### src/rtl/load_store_unit_if.sv
// Memory-side bus of the load/store unit.
// The LSU drives requests as master; memory answers as slave.
interface load_store_unit_if #(
  parameter int Width = 32
);
  logic             Bus_Req;
  logic             Bus_We;
  logic [Width-1:0] Bus_Addr;
  logic [Width-1:0] Bus_WData;
  logic [3:0]       Bus_WStrb;
  logic             Bus_Ready;
  logic [Width-1:0] Bus_RData;

  modport master (
    output Bus_Req, Bus_We, Bus_Addr,
    output Bus_WData, Bus_WStrb,
    input  Bus_Ready, Bus_RData
  );

  modport slave (
    input  Bus_Req, Bus_We, Bus_Addr,
    input  Bus_WData, Bus_WStrb,
    output Bus_Ready, Bus_RData
  );
endinterface

### src/rtl/load_store_unit.sv
// Load/store unit: stalls the core, runs one bus access,
// formats stores, extends loads and times out a silent bus.
module load_store_unit #(
  parameter int Width   = 32,
  parameter int TIMEOUT = 16
) (
  input  logic             clk,
  input  logic             reset,
  input  logic [Width-1:0] Address,
  input  logic [Width-1:0] Store_Data,
  input  logic             Mem_Read,
  input  logic             Mem_Write,
  input  logic [2:0]       Funct3,
  output logic [Width-1:0] Load_Data,
  output logic             Stall,
  output logic             Fault,
  load_store_unit_if.master bus
);
  localparam int CW = $clog2(TIMEOUT + 1);

  typedef enum logic [1:0] {IDLE, WAIT, DONE} state_t;

  state_t           state, state_next;
  logic [CW-1:0]    count;
  logic [Width-1:0] addr_q, wdata_q;
  logic [3:0]       strb_q;
  logic [2:0]       f3_q;
  logic             we_q, timeout_q;

  logic             req, is_store;
  logic             f3_ok, align_ok, legal;
  logic [3:0]       strb_d;
  logic [Width-1:0] wdata_d;
  logic             start, ready_hit, timeout_hit;

  function automatic logic [Width-1:0] extract(
    input logic [Width-1:0] d,
    input logic [1:0]       off,
    input logic [2:0]       f3
  );
    logic [Width-1:0] s;
    logic [Width-1:0] r;
    s = d >> {off, 3'b000};
    unique case (f3)
      3'b000:  r = {{(Width-8){s[7]}}, s[7:0]};
      3'b001:  r = {{(Width-16){s[15]}}, s[15:0]};
      3'b100:  r = {{(Width-8){1'b0}}, s[7:0]};
      3'b101:  r = {{(Width-16){1'b0}}, s[15:0]};
      default: r = d;
    endcase
    return r;
  endfunction

  // Request decode: legality and store formatting; a store wins over a load.
  always_comb begin
    is_store = Mem_Write;
    req      = Mem_Read | Mem_Write;
    unique case (Funct3)
      3'b000, 3'b001, 3'b010: f3_ok = 1'b1;
      3'b100, 3'b101:         f3_ok = !is_store;
      default:                f3_ok = 1'b0;
    endcase
    align_ok = 1'b1;
    if (Funct3[1:0] == 2'b01) align_ok = !Address[0];
    if (Funct3[1:0] == 2'b10) align_ok = (Address[1:0] == 2'b00);
    legal   = f3_ok & align_ok;
    strb_d  = 4'b0000;
    wdata_d = Store_Data;
    if (is_store) begin
      unique case (Funct3[1:0])
        2'b00: begin
          strb_d  = 4'b0001 << Address[1:0];
          wdata_d = {4{Store_Data[7:0]}};
        end
        2'b01: begin
          strb_d  = 4'b0011 << Address[1:0];
          wdata_d = {2{Store_Data[15:0]}};
        end
        default: strb_d = 4'b1111;
      endcase
    end
  end

  // Next state plus the combinational Stall/Fault handshake to the core.
  always_comb begin
    state_next  = state;
    Stall       = 1'b0;
    Fault       = 1'b0;
    start       = 1'b0;
    ready_hit   = 1'b0;
    timeout_hit = 1'b0;
    unique case (state)
      IDLE: begin
        if (req) begin
          if (legal) begin
            Stall      = 1'b1;
            start      = 1'b1;
            state_next = WAIT;
          end else begin
            Fault = 1'b1;
          end
        end
      end
      WAIT: begin
        Stall = 1'b1;
        if (bus.Bus_Ready) begin
          ready_hit  = 1'b1;
          state_next = DONE;
        end else if (count == CW'(TIMEOUT - 1)) begin
          timeout_hit = 1'b1;
          state_next  = DONE;
        end
      end
      DONE: begin
        Fault      = timeout_q;
        state_next = IDLE;
      end
      default: state_next = IDLE;
    endcase
  end

  // State register; reset forces IDLE so Bus_Req drops at once.
  always_ff @(posedge clk or posedge reset) begin
    if (reset) state <= IDLE;
    else       state <= state_next;
  end

  // Latched access, wait counter, timeout flag and load result.
  always_ff @(posedge clk or posedge reset) begin
    if (reset) begin
      addr_q    <= '0;
      wdata_q   <= '0;
      strb_q    <= '0;
      f3_q      <= '0;
      we_q      <= 1'b0;
      timeout_q <= 1'b0;
      count     <= '0;
      Load_Data <= '0;
    end else begin
      if (start) begin
        addr_q    <= Address;
        wdata_q   <= wdata_d;
        strb_q    <= strb_d;
        f3_q      <= Funct3;
        we_q      <= is_store;
        timeout_q <= 1'b0;
        count     <= '0;
      end
      if (state == WAIT && !ready_hit && !timeout_hit)
        count <= count + 1'b1;
      if (ready_hit && !we_q)
        Load_Data <= extract(bus.Bus_RData, addr_q[1:0], f3_q);
      if (timeout_hit) begin
        Load_Data <= '0;
        timeout_q <= 1'b1;
      end
      if (state == DONE) begin
        timeout_q <= 1'b0;
        count     <= '0;
      end
    end
  end

  assign bus.Bus_Req   = (state == WAIT);
  assign bus.Bus_We    = (state == WAIT) & we_q;
  assign bus.Bus_Addr  = {addr_q[Width-1:2], 2'b00};
  assign bus.Bus_WData = wdata_q;
  assign bus.Bus_WStrb = strb_q;
endmodule
### src/flat_wrapper.sv
// flat-port wrapper written by rule: the top's interface ports become plain ports
module load_store_unit_flat 
#(
  parameter int Width   = 32,
  parameter int TIMEOUT = 16
)
  (clk, reset, Address, Store_Data, Mem_Read, Mem_Write, Funct3, Load_Data, Stall, Fault, bus_Bus_Req, bus_Bus_We, bus_Bus_Addr, bus_Bus_WData, bus_Bus_WStrb, bus_Bus_Ready, bus_Bus_RData);
  load_store_unit_if #(.Width(Width)) bus_i ();
  input  logic clk;
  input  logic reset;
  input  logic [Width-1:0] Address;
  input  logic [Width-1:0] Store_Data;
  input  logic Mem_Read;
  input  logic Mem_Write;
  input  logic [2:0] Funct3;
  output logic [Width-1:0] Load_Data;
  output logic Stall;
  output logic Fault;
  output wire logic [$bits(bus_i.Bus_Req)-1:0] bus_Bus_Req;
  output wire logic [$bits(bus_i.Bus_We)-1:0] bus_Bus_We;
  output wire logic [$bits(bus_i.Bus_Addr)-1:0] bus_Bus_Addr;
  output wire logic [$bits(bus_i.Bus_WData)-1:0] bus_Bus_WData;
  output wire logic [$bits(bus_i.Bus_WStrb)-1:0] bus_Bus_WStrb;
  input wire logic [$bits(bus_i.Bus_Ready)-1:0] bus_Bus_Ready;
  input wire logic [$bits(bus_i.Bus_RData)-1:0] bus_Bus_RData;
  assign bus_Bus_Req = bus_i.Bus_Req;
  assign bus_Bus_We = bus_i.Bus_We;
  assign bus_Bus_Addr = bus_i.Bus_Addr;
  assign bus_Bus_WData = bus_i.Bus_WData;
  assign bus_Bus_WStrb = bus_i.Bus_WStrb;
  assign bus_i.Bus_Ready = bus_Bus_Ready;
  assign bus_i.Bus_RData = bus_Bus_RData;
  load_store_unit #(.Width(Width), .TIMEOUT(TIMEOUT)) u_core (.clk(clk), .reset(reset), .Address(Address), .Store_Data(Store_Data), .Mem_Read(Mem_Read), .Mem_Write(Mem_Write), .Funct3(Funct3), .Load_Data(Load_Data), .Stall(Stall), .Fault(Fault), .bus(bus_i));
endmodule
### config.mk
export PLATFORM = asap7
export DESIGN_NAME = load_store_unit_flat
export DESIGN_NICKNAME = d
export VERILOG_FILES = /design/src/rtl/load_store_unit_if.sv /design/src/rtl/load_store_unit.sv /design/src/flat_wrapper.sv
export SDC_FILE = /design/constraint.sdc
export NUM_CORES = 1
export LEC_CHECK = 0
export ABC_AREA = 1
export BUFFER_PORTS_ARGS = -buffer_cell BUFx2_ASAP7_75t_R
export CORE_MARGIN = 0.75
export CORE_UTILIZATION = 33
export CORNER = TC
export CTS_BUF_LIST = BUFx8_ASAP7_75t_R
export CTS_CLUSTER_SIZE = 16
export DETAILED_ROUTE_END_ITERATION = 12
export HOLD_SLACK_MARGIN = 10.0
export SYNTH_ARGS = -nofsm -noshare
export SYNTH_HDL_FRONTEND = slang
export SYNTH_SLANG_ARGS = --single-unit
### constraint.sdc
# times in ps, capacitances in fF
create_clock -name clk -period 457 [get_ports clk]
set_input_delay 22.85 -clock clk [delete_from_list [all_inputs] [get_ports clk]]
set_output_delay 22.85 -clock clk [all_outputs]
set_load 2 [all_outputs]
==> results of run 1 <==
-- metrics by stage --
stage / hold WS (ps) / util / power (mW) / instance area (um2)
after floorplan: 30.8 / - / 1.21 / 106
after global placement: 39.9 / 0.396 / 1.36 / 119
after detailed placement: 39.9 / 0.396 / 1.36 / 119
after CTS: 10.9 / 0.444 / 1.59 / 134
after global routing: 10.7 / 0.444 / 1.65 / 134
final: 11.7 / 0.444 / 1.58 / 134
-- critical path, stage by stage, from the launching register on --
cell and delay (ps):
DFFASRHQNx1 75, OA211x2 56, NAND2x2 73, NAND2x1 19, BUFx2 28
-- area by class of cell --
cell class,instances,area share
sequential,112,0.318
tie,114,0.0373
inverter,148,0.0490
timing repair buffer,367,0.205
multi-input combinational,459,0.338
clock inverter,7,0.0133
tap,128,0.0279
clock buffer,9,0.0118
-- registers in the layout, indices dropped and copies added, names as in the netlist --
| register | count |
|---|---|
| u_core.Load_Data | 32 |
| u_core.addr_q | 32 |
| u_core.bus.Bus_WData | 32 |
| u_core.bus.Bus_WStrb | 4 |
| u_core.count | 5 |
| u_core.f3_q | 3 |
| u_core.state | 2 |
| u_core.timeout_q | 1 |
| u_core.we_q | 1 |
-- cells in the final DEF (no fill, tap or decap) --
cell type,count
BUFx2,356
INVx1,145
NAND2x1,134
DFFASRHQNx1,112
TIEHIx1,112
OAI21x1,97
OA21x2,85
NOR2x1,57
AO21x1,25
AND3x1,21
AOI21x1,16
OR3x1,9
BUFx8,9
BUFx3,8
AND2x2,6
CKINVDCx6p67,3
INVx3,2
NAND2x2,2
XOR2x2,2
TIELOx1,2
INVx8,2
OA211x2,1
NOR2x2,1
NAND3x1,1
AND4x1,1
INVx2,1
AO22x1,1
INVx4,1
CKINVDCx10,1
BUFx6f,1
BUFx24,1
BUFx10,1
-- power by group through the flow --
stage	registers [mW]	clock network, mW	logic [mW]
5_1_grt	0.571	0.218	0.860
4_1_cts	0.562	0.208	0.820
2_1_floorplan	0.547	0	0.659
3_3_place_gp	0.570	0	0.791
6_report	0.561	0.205	0.814
3_5_place_dp	0.569	0	0.795
-- layer usage --
metal,share of wire,vias to the layer above
M1,-,3142
M2,0.41,4346
M3,0.48,430
M4,0.081,108
M5,0.033,0
M6,0,0
M7,0,-
-- cells by family (layout without fill, tap and decap cells) --
| kind of cell | count (synthesis) | in the layout | synth area share |
|---|---|---|---|
| XOR/XNOR | 2 | 2 | 0.00318 |
| flip-flops | 112 | 112 | 0.421 |
| buffers and inverters | 222 | 531 | 0.130 |
| AO/OA/AOI/OAI | 225 | 225 | 0.241 |
| AND/OR/NAND/NOR | 232 | 232 | 0.204 |
| other | 2 | 114 | 0.000867 |
-- worst paths after layout --
kind	from	endpoint	slack, ps	cells after the start
max in group asynchronous	reset	u_core.bus.Bus_WData[16]	352	6
setup / recovery	u_core.state[1]	Stall	120	4
setup reg to reg	u_core.state[1]	u_core.addr_q[9]	123	4
hold reg to reg	u_core.Load_Data[2]	u_core.Load_Data[2]	56	1
min in group asynchronous	reset	u_core.Load_Data[7]	15	5
hold / removal	bus_Bus_RData[7]	u_core.Load_Data[7]	12	4
==> run metrics, run 1 <==
status finished clean; worst skew pair latency 59 ps; combinational fraction of design power 0.515; CTS Buf Count 9; fraction of layout cells with a size suffix above 1 0.397; Pint 0.919 mW; Area contributors post-synth DFFASRHQNx1 42%, NAND2x1 12%, OAI21x1 11%; Clk pwr share 0.130; grt ovf 0; Worst VDD drop 2390 uV; CTS Hold Bufs 151; synth cell count leaders 146 x INVx1, 134 x NAND2x1, 112 x DFFASRHQNx1; pwr/cell area about 12000 mW/mm2; count leader, synth INVx1; Worst slew margin 0.480; Ports 208; M4 usage 0.0216; WP data required between 400 and 500 ps; Vias/cell ~6; sequential share of power 0.355; startpoint types flip-flop; max frequency between 2000 and 3000 MHz; CTS resizes 0; Tmin final 337 ps; Leak between 90 and 100 nW; unrepaired setup endpoints after global routing false; M4 wire length around 190 um; NumNets Final around 1300; routed wire length about 2400 um; clk slew on worst S/H paths 24 ps; Final Max Slew Viols 0; Detailed Routing Iterations Pass 1 2; Port Buffers between 200 and 250; largest net degree at the start of global routing between 90 and 100; die height between 15 and 20 um; M3 Resource Use GR 0.161; GRT busiest layer M2; detailed-route DRC error count 0; Seq. cell area 42.5 um2; Layout area overhead 32.5%; syn avg cell area 0.127 um2; die width 19.0 um; 1st-iter DRT viols ~170; Clock Sinks roughly 110; Final ANT Viol Nets 0; Setup Fix Bufs, Post-CTS 0; Max-cap violations 0; final worst-path cycle share 0.737; DIE AREA 360 um2; worst slack, placed 79.9 ps; sequential area share after synthesis 0.421; crit path max fanout 28; WP data arrival between 300 and 400 ps; Crit. End Element output pin; global placement routability congestion between 0.5 and 0.6; most area-hungry cell type in the Yosys netlist DFFASRHQNx1; final setup violation count 0; Hold Path Class primary input to flip-flop; most common flop cell mapped by yosys DFFASRHQNx1; area share of the largest cell type after synthesis 0.421; post-DP HPWL roughly 1700 um; critical setup path kind flip-flop to output pin; Sw Pwr between 0.6 and 0.7 mW; area of the multi-input gates roughly 45 um2; endpoints failing hold 0; H-tree Lvls 3; Setup Skew between 5 and 6 ps; M2 usage 0.190; CTS tree done; ys async rst share 1.00; routed length on M2 approximately 970 um; setup ws final 120 ps; vias in the first global route approximately 7700; Tot GR Track Use 0.0809; clock buffer depth 2; antenna cells 0; row cnt 64; post-synthesis instance area roughly 100 um2; count of warnings emitted by yosys 1; Setup TNS 0 ps; fill count about 1600; actual slew at the worst max-slew pin ~170 ps; Syn Inst Count roughly 800; CTS root buf BUFx8; dpl cells about 1200; first-pass GRT wire length between 3000 and 4000 um; core box area ~300 um2; length of routed M3 wiring about 1100 um; Vias about 8000; number of synthesized register bits around 110; Non-Filler Instances roughly 1300; Switching Share 0.419; synth unique cells 27; wire length per cell 1.76 um; initial core utilization 0.335
(Power assumes the default switching activity.)
==> run 2, diff against run 1 <==
Clock period 457 ps to 310 ps, I/O delays scaled along.
==> run metrics, run 2 (synthesis gave the netlist of run 1 again) <==
clock buffer depth 2 (unchanged); most frequent cells in the layout 390 x BUFx2, 145 x INVx1, 134 x NAND2x1; Leak 96.6 nW (+5.2%); critical setup path kind flip-flop to flip-flop; Setup Skew 3.97 ps (-1.14 ps); Tmin final 288 ps; Vias 8176 (+1.9%); M4 usage 0.0236 (+0.00195); die height 19.0 um (unchanged); critical path launch point u_core.state[1]; DIE AREA 360 um2 (unchanged); worst slack, placed 26.1 ps (-53.8 ps); Port Buffers 205 (unchanged); Tot GR Track Use 0.0819 (+0.000998); Clock Sinks 112 (unchanged); reg2reg setup slack 22 ps (-101 ps); Worst VDD drop 4310 uV (+80%); fill count 1621 (+1.4%); clk slew on worst S/H paths 22 ps (-2 ps); worst r2r dst u_core.addr_q[4]; wire length per cell 1.71 um (-2.8%); Max-cap violations 0 (unchanged); vias in the first global route 8007 (+3.9%); commonest non-fill, non-tap cell in the layout BUFx2; fraction of layout cells with a size suffix above 1 0.422 (+0.0252); WP data required 352 ps (-82 ps); setup ws final 22.0 ps (-98.3 ps); detailed-route DRC error count 0 (unchanged); initial core utilization 0.335 (unchanged); die width 19.0 um (unchanged); fin util 0.455 (+0.0119); Hold Path Class primary input to async pin; H-tree Lvls 3 (unchanged); GRT busiest layer M2; row cnt 64 (unchanged); CTS tree done; 1st-iter DRT viols 94 (-46%); CTS Buf Count 9 (unchanged); WP data arrival 330 ps (+17 ps); Crit. End Element flip-flop; global placement routability congestion 0.541 (-2.7%); crit path max fanout 35 (+25%); M3 Resource Use GR 0.162 (+0.000667); hold_ws 10.7 ps (-0.956 ps); Worst slew margin 0.614 (+0.135); startpoint types flip-flop; post-DP HPWL 1740 um (+2.4%); Vias/cell 5.85 (-2.0%); Detailed Routing Iterations Pass 1 3 (+1); grt ovf 0 (unchanged); unrepaired setup endpoints after global routing false; status finished clean; Setup TNS 0 ps (unchanged); first-pass GRT wire length 3850 um (+1.4%); pwr/cell area 17200 mW/mm2 (+46%); largest net degree at the start of global routing 52 (-44%); antenna cells 0 (unchanged); max frequency about 3500 MHz; dpl cells 1191 (+1.2%); Non-Filler Instances 1397 (+3.9%); Final ANT Viol Nets 0 (unchanged); Layout area overhead 36.1%; final setup violation count 0 (unchanged); routed wire length 2390 um (+1.0%); FF-to-FF path depth 5 (+1); final worst-path cycle share 0.929; reg2reg start u_core.state[1]; NumNets Final 1368 (+4.0%); actual slew at the worst max-slew pin 123 ps (-43.1 ps); worst skew pair latency 57 ps (about the same); M2 usage 0.192 (+0.00179); core box area 301 um2 (unchanged); CTS root buf BUFx8; Ports 208 (unchanged); endpoints failing hold 0 (unchanged); CTS resizes 0 (unchanged); Final Max Slew Viols 0 (unchanged)
## run 2: cell types whose count changed in the layout (fill, tap and decap cells not counted), sizes merged
cell,change
INV,+2
CKINVDC,-2
BUF,+53
## run 2: stage by stage
stage          instance area, um2  power [mW]
2_1_floorplan                 106        1.78
3_3_place_gp                  121        2.03
3_5_place_dp                  121        2.03
4_1_cts                       136        2.37
5_1_grt                       137        2.46
6_report                      137        2.36
## run 2: repair_timing
action	CTS	global route
hold endpoints to repair	137	6
endpoints found under the setup margin	0	6
hold buffers	179	6
setup buffers	0	5
## run 2: how the worst max path moves through the flow
stage / to / depth (start not counted)
after global routing: u_core.addr_q[4] / 5
final: u_core.addr_q[4] / 5
after floorplan: u_core.Load_Data[10] / 8
after global placement: u_core.addr_q[4] / 4
after detailed placement: u_core.Load_Data[7] / 7
after CTS: u_core.addr_q[4] / 5
## run 2: critical path, cell delays in order (launching register included)
cell and delay (ps):
DFFASRHQNx1 74, OA211x2 56, NAND2x2 35, BUFx6f 46
OA21x2 32, BUFx2 17
## run 2: final cells by class
cell class,instances,area (um2),area share
clock buffers,9,1.57,0.0115
clock inverters,7,1.18,0.00860
inverters,148,6.55,0.0477
multi-input cells,459,45.2,0.329
flip-flops and latches,112,42.5,0.309
well taps,128,3.73,0.0272
tie cells,114,4.99,0.0363
repair buffers,420,31.6,0.230
## run 2: power breakdown
group,internal (mW),total [mW],leakage [nW],switching (mW)
clock network,0.115,0.282,3.11,0.167
logic,0.580,1.27,73.8,0.685
registers,0.694,0.815,19.7,0.121
## run 2: per-layer routing
layer | up-vias | wire length, um
M1 | 3248 | -
M2 | 4386 | 951
M3 | 434 | 1150
M4 | 108 | 207
M5 | 0 | 77
M6 | 0 | 0
M7 | - | 0
==> run 3, diff against run 2 <==
Settings changed: CELL_PAD_IN_SITES_DETAIL_PLACEMENT set to 1, CELL_PAD_IN_SITES_GLOBAL_PLACEMENT set to 2, PLACE_DENSITY_LB_ADDON set to 0.1, SLEW_MARGIN set to 20.
==> run metrics, run 3 (synthesis gave the netlist of run 1 again) <==
Tmin final 299 ps (+10.9 ps); pwr/cell area 17200 mW/mm2 (-0.16%); FF-to-FF path depth 7 (+2); Pint 1.41 mW (+1.7%); Detailed Routing Iterations Pass 1 4 (+1); Clock Sinks 112 (unchanged); max incr delay on CP 62 ps (-12 ps); Clk pwr share 0.118 (-0.002); largest net degree at the start of global routing 76 (+46%); Worst slew margin 0.601 (-0.0135); Seq. cell area 42.5 um2 (unchanged); status finished clean; worst slack, placed 15.2 ps (-10.9 ps); Worst VDD drop 4090 uV (-5.3%); Leak 99.3 nW (+2.8%); final worst-path cycle share 0.964 (+0.0351); global placement routability congestion 0.537 (-0.70%); setup ws final 11.2 ps (-10.9 ps); row cnt 64 (unchanged); combinational fraction of design power 0.539 (+0.003); CP Depth 6 (+1); fill count 2173 (+34%); critical setup path kind flip-flop to output pin; Ports 208 (unchanged); Sw Pwr 0.953 mW (-2.1%); grt ovf 0 (unchanged); startpoint types flip-flop; unrepaired setup endpoints after global routing false; fraction of layout cells with a size suffix above 1 0.422 (-0.000788); max frequency 3350 MHz (-3.6%); worst hold path stage count 4; die height 19.0 um (unchanged); Setup Skew 3.88 ps (-0.0892 ps); worst setup path endpoint Stall; CP delay by family, top buffers and inverters; initial core utilization 0.335 (unchanged); slowest stage cell, crit path DFFASRHQNx1; Port Buffers 205 (unchanged); clock buffer depth 2 (unchanged); crit-path cells BUFx3 -> OA211x2 -> NAND2x2 -> BUFx12f -> NAND2x1 -> BUFx2; Vias/cell 5.85 (about the same); WP data required 295 ps (-58 ps); reg2reg setup slack 23 ps (about the same); CP Buf/Inv Count 3 (+1); Power, Total 2.37 mW (+0.14%); actual slew at the worst max-slew pin 128 ps (+4.31 ps); fin util 0.457 (+0.00135); Setup TNS 0 ps (unchanged); worst skew pair latency 57 ps (about the same); H-tree Lvls 3 (unchanged); wire length per cell 1.87 um (+9.6%); Final ANT Viol Nets 0 (unchanged); worst r2r dst u_core.addr_q[0]; Crit. End Element output pin; crit path max fanout 35 (unchanged); DIE AREA 360 um2 (unchanged); endpoints failing hold 0 (unchanged); Max-cap violations 0 (unchanged); die width 19.0 um (unchanged); antenna cells 0 (unchanged); dpl cells 1196 (+0.42%); Switching Share 0.403 (-0.00919); 1st-iter DRT viols 112 (+19%); routed wire length 2620 um (+9.6%); critical path launch point u_core.state[1]; Vias 8169 (-0.086%); reg2reg start u_core.state[1]; detailed-route DRC error count 0 (unchanged); Hold Path Class primary input to flip-flop; commonest non-fill, non-tap cell in the layout BUFx2; WP data arrival 283 ps (-47 ps); clk slew on worst S/H paths 24 ps (+2 ps); Non-Filler Instances 1397 (unchanged); most frequent cells in the layout 381 x BUFx2, 146 x INVx1, 134 x NAND2x1; first-pass GRT wire length 4120 um (+7.0%); final setup violation count 0 (unchanged); post-DP HPWL 1880 um (+7.8%); sequential share of power 0.342 (-0.003); Tot GR Track Use 0.0892 (+0.00734); CTS Buf Count 9 (unchanged); Final Max Slew Viols 0 (unchanged); CTS root buf BUFx8; CTS tree done; core box area 301 um2 (unchanged); vias in the first global route 8358 (+4.4%); NumNets Final 1369 (+0.073%); area of the multi-input gates 45.2 um2 (unchanged); Layout area overhead 36.5%
## run 3: cell types whose count changed in the layout (fill, tap and decap cells not counted), moves of 2 or more
cell	delta
BUFx3	+9
BUFx6f	-2
BUFx2	-9
BUFx8	+3
## run 3: layout make-up
class                      count  share of cell area
tie                          114              0.0362
sequential                   112               0.308
timing repair buffer         421               0.236
multi-input combinational    459               0.328
clock buffer                  12              0.0152
tap                          128              0.0271
clock inverter                 3             0.00148
inverter                     148              0.0475
## run 3: how the worst min path moves through the flow
stage                    from                        to  slack [ps]
4_1_cts            Address[3]          u_core.addr_q[3]          10
3_5_place_dp      Address[11]         u_core.addr_q[11]          43
5_1_grt        Store_Data[21]  u_core.bus.Bus_WData[21]          10
2_1_floorplan      Address[1]   u_core.bus.Bus_WStrb[3]          23
6_report       Store_Data[22]  u_core.bus.Bus_WData[22]          13
3_3_place_gp      Address[18]         u_core.addr_q[18]          43
## run 3: routing by layer
metal / track usage / vias to the layer above / wire [um]
M6: 0 / 0 / 0
M5: 0.0251 / 0 / 91
M4: 0.0268 / 125 / 176
M2: 0.193 / 4439 / 1010
M3: 0.189 / 356 / 1330
M1: - / 3249 / -
M7: 0 / - / 0
## run 3: metrics by stage
step	hold WS [ps]	instance area [um2]
after global placement	42.7	121
final	12.6	138
after global routing	10.0	138
after detailed placement	42.9	121
after CTS	10.0	136
after floorplan	23.5	106
## run 3: timing repair
| item | in CTS | in global routing |
|---|---|---|
| resized for setup | 2 | 2 |
| gates cloned | 0 | 1 |
| setup endpoints to repair | 1 | 35 |
| hold endpoints to repair | 140 | 5 |
| setup buffers | 1 | 8 |
| pin swaps | 1 | 4 |
| hold buffers | 171 | 5 |
## run 3: tightest hold or removal path: cells and delay by family
family | cells | cell delay, ps
buf+inv | 2 | 33
compound gates | 2 | 41
## run 3: power groups by stage
stage          logic, mW  registers, mW  clock network (mW)
2_1_floorplan      0.972          0.805                   0
3_3_place_gp        1.22          0.823                   0
3_5_place_dp        1.23          0.822                   0
4_1_cts             1.27          0.812               0.287
5_1_grt             1.35          0.823               0.300
6_report            1.28          0.809               0.280
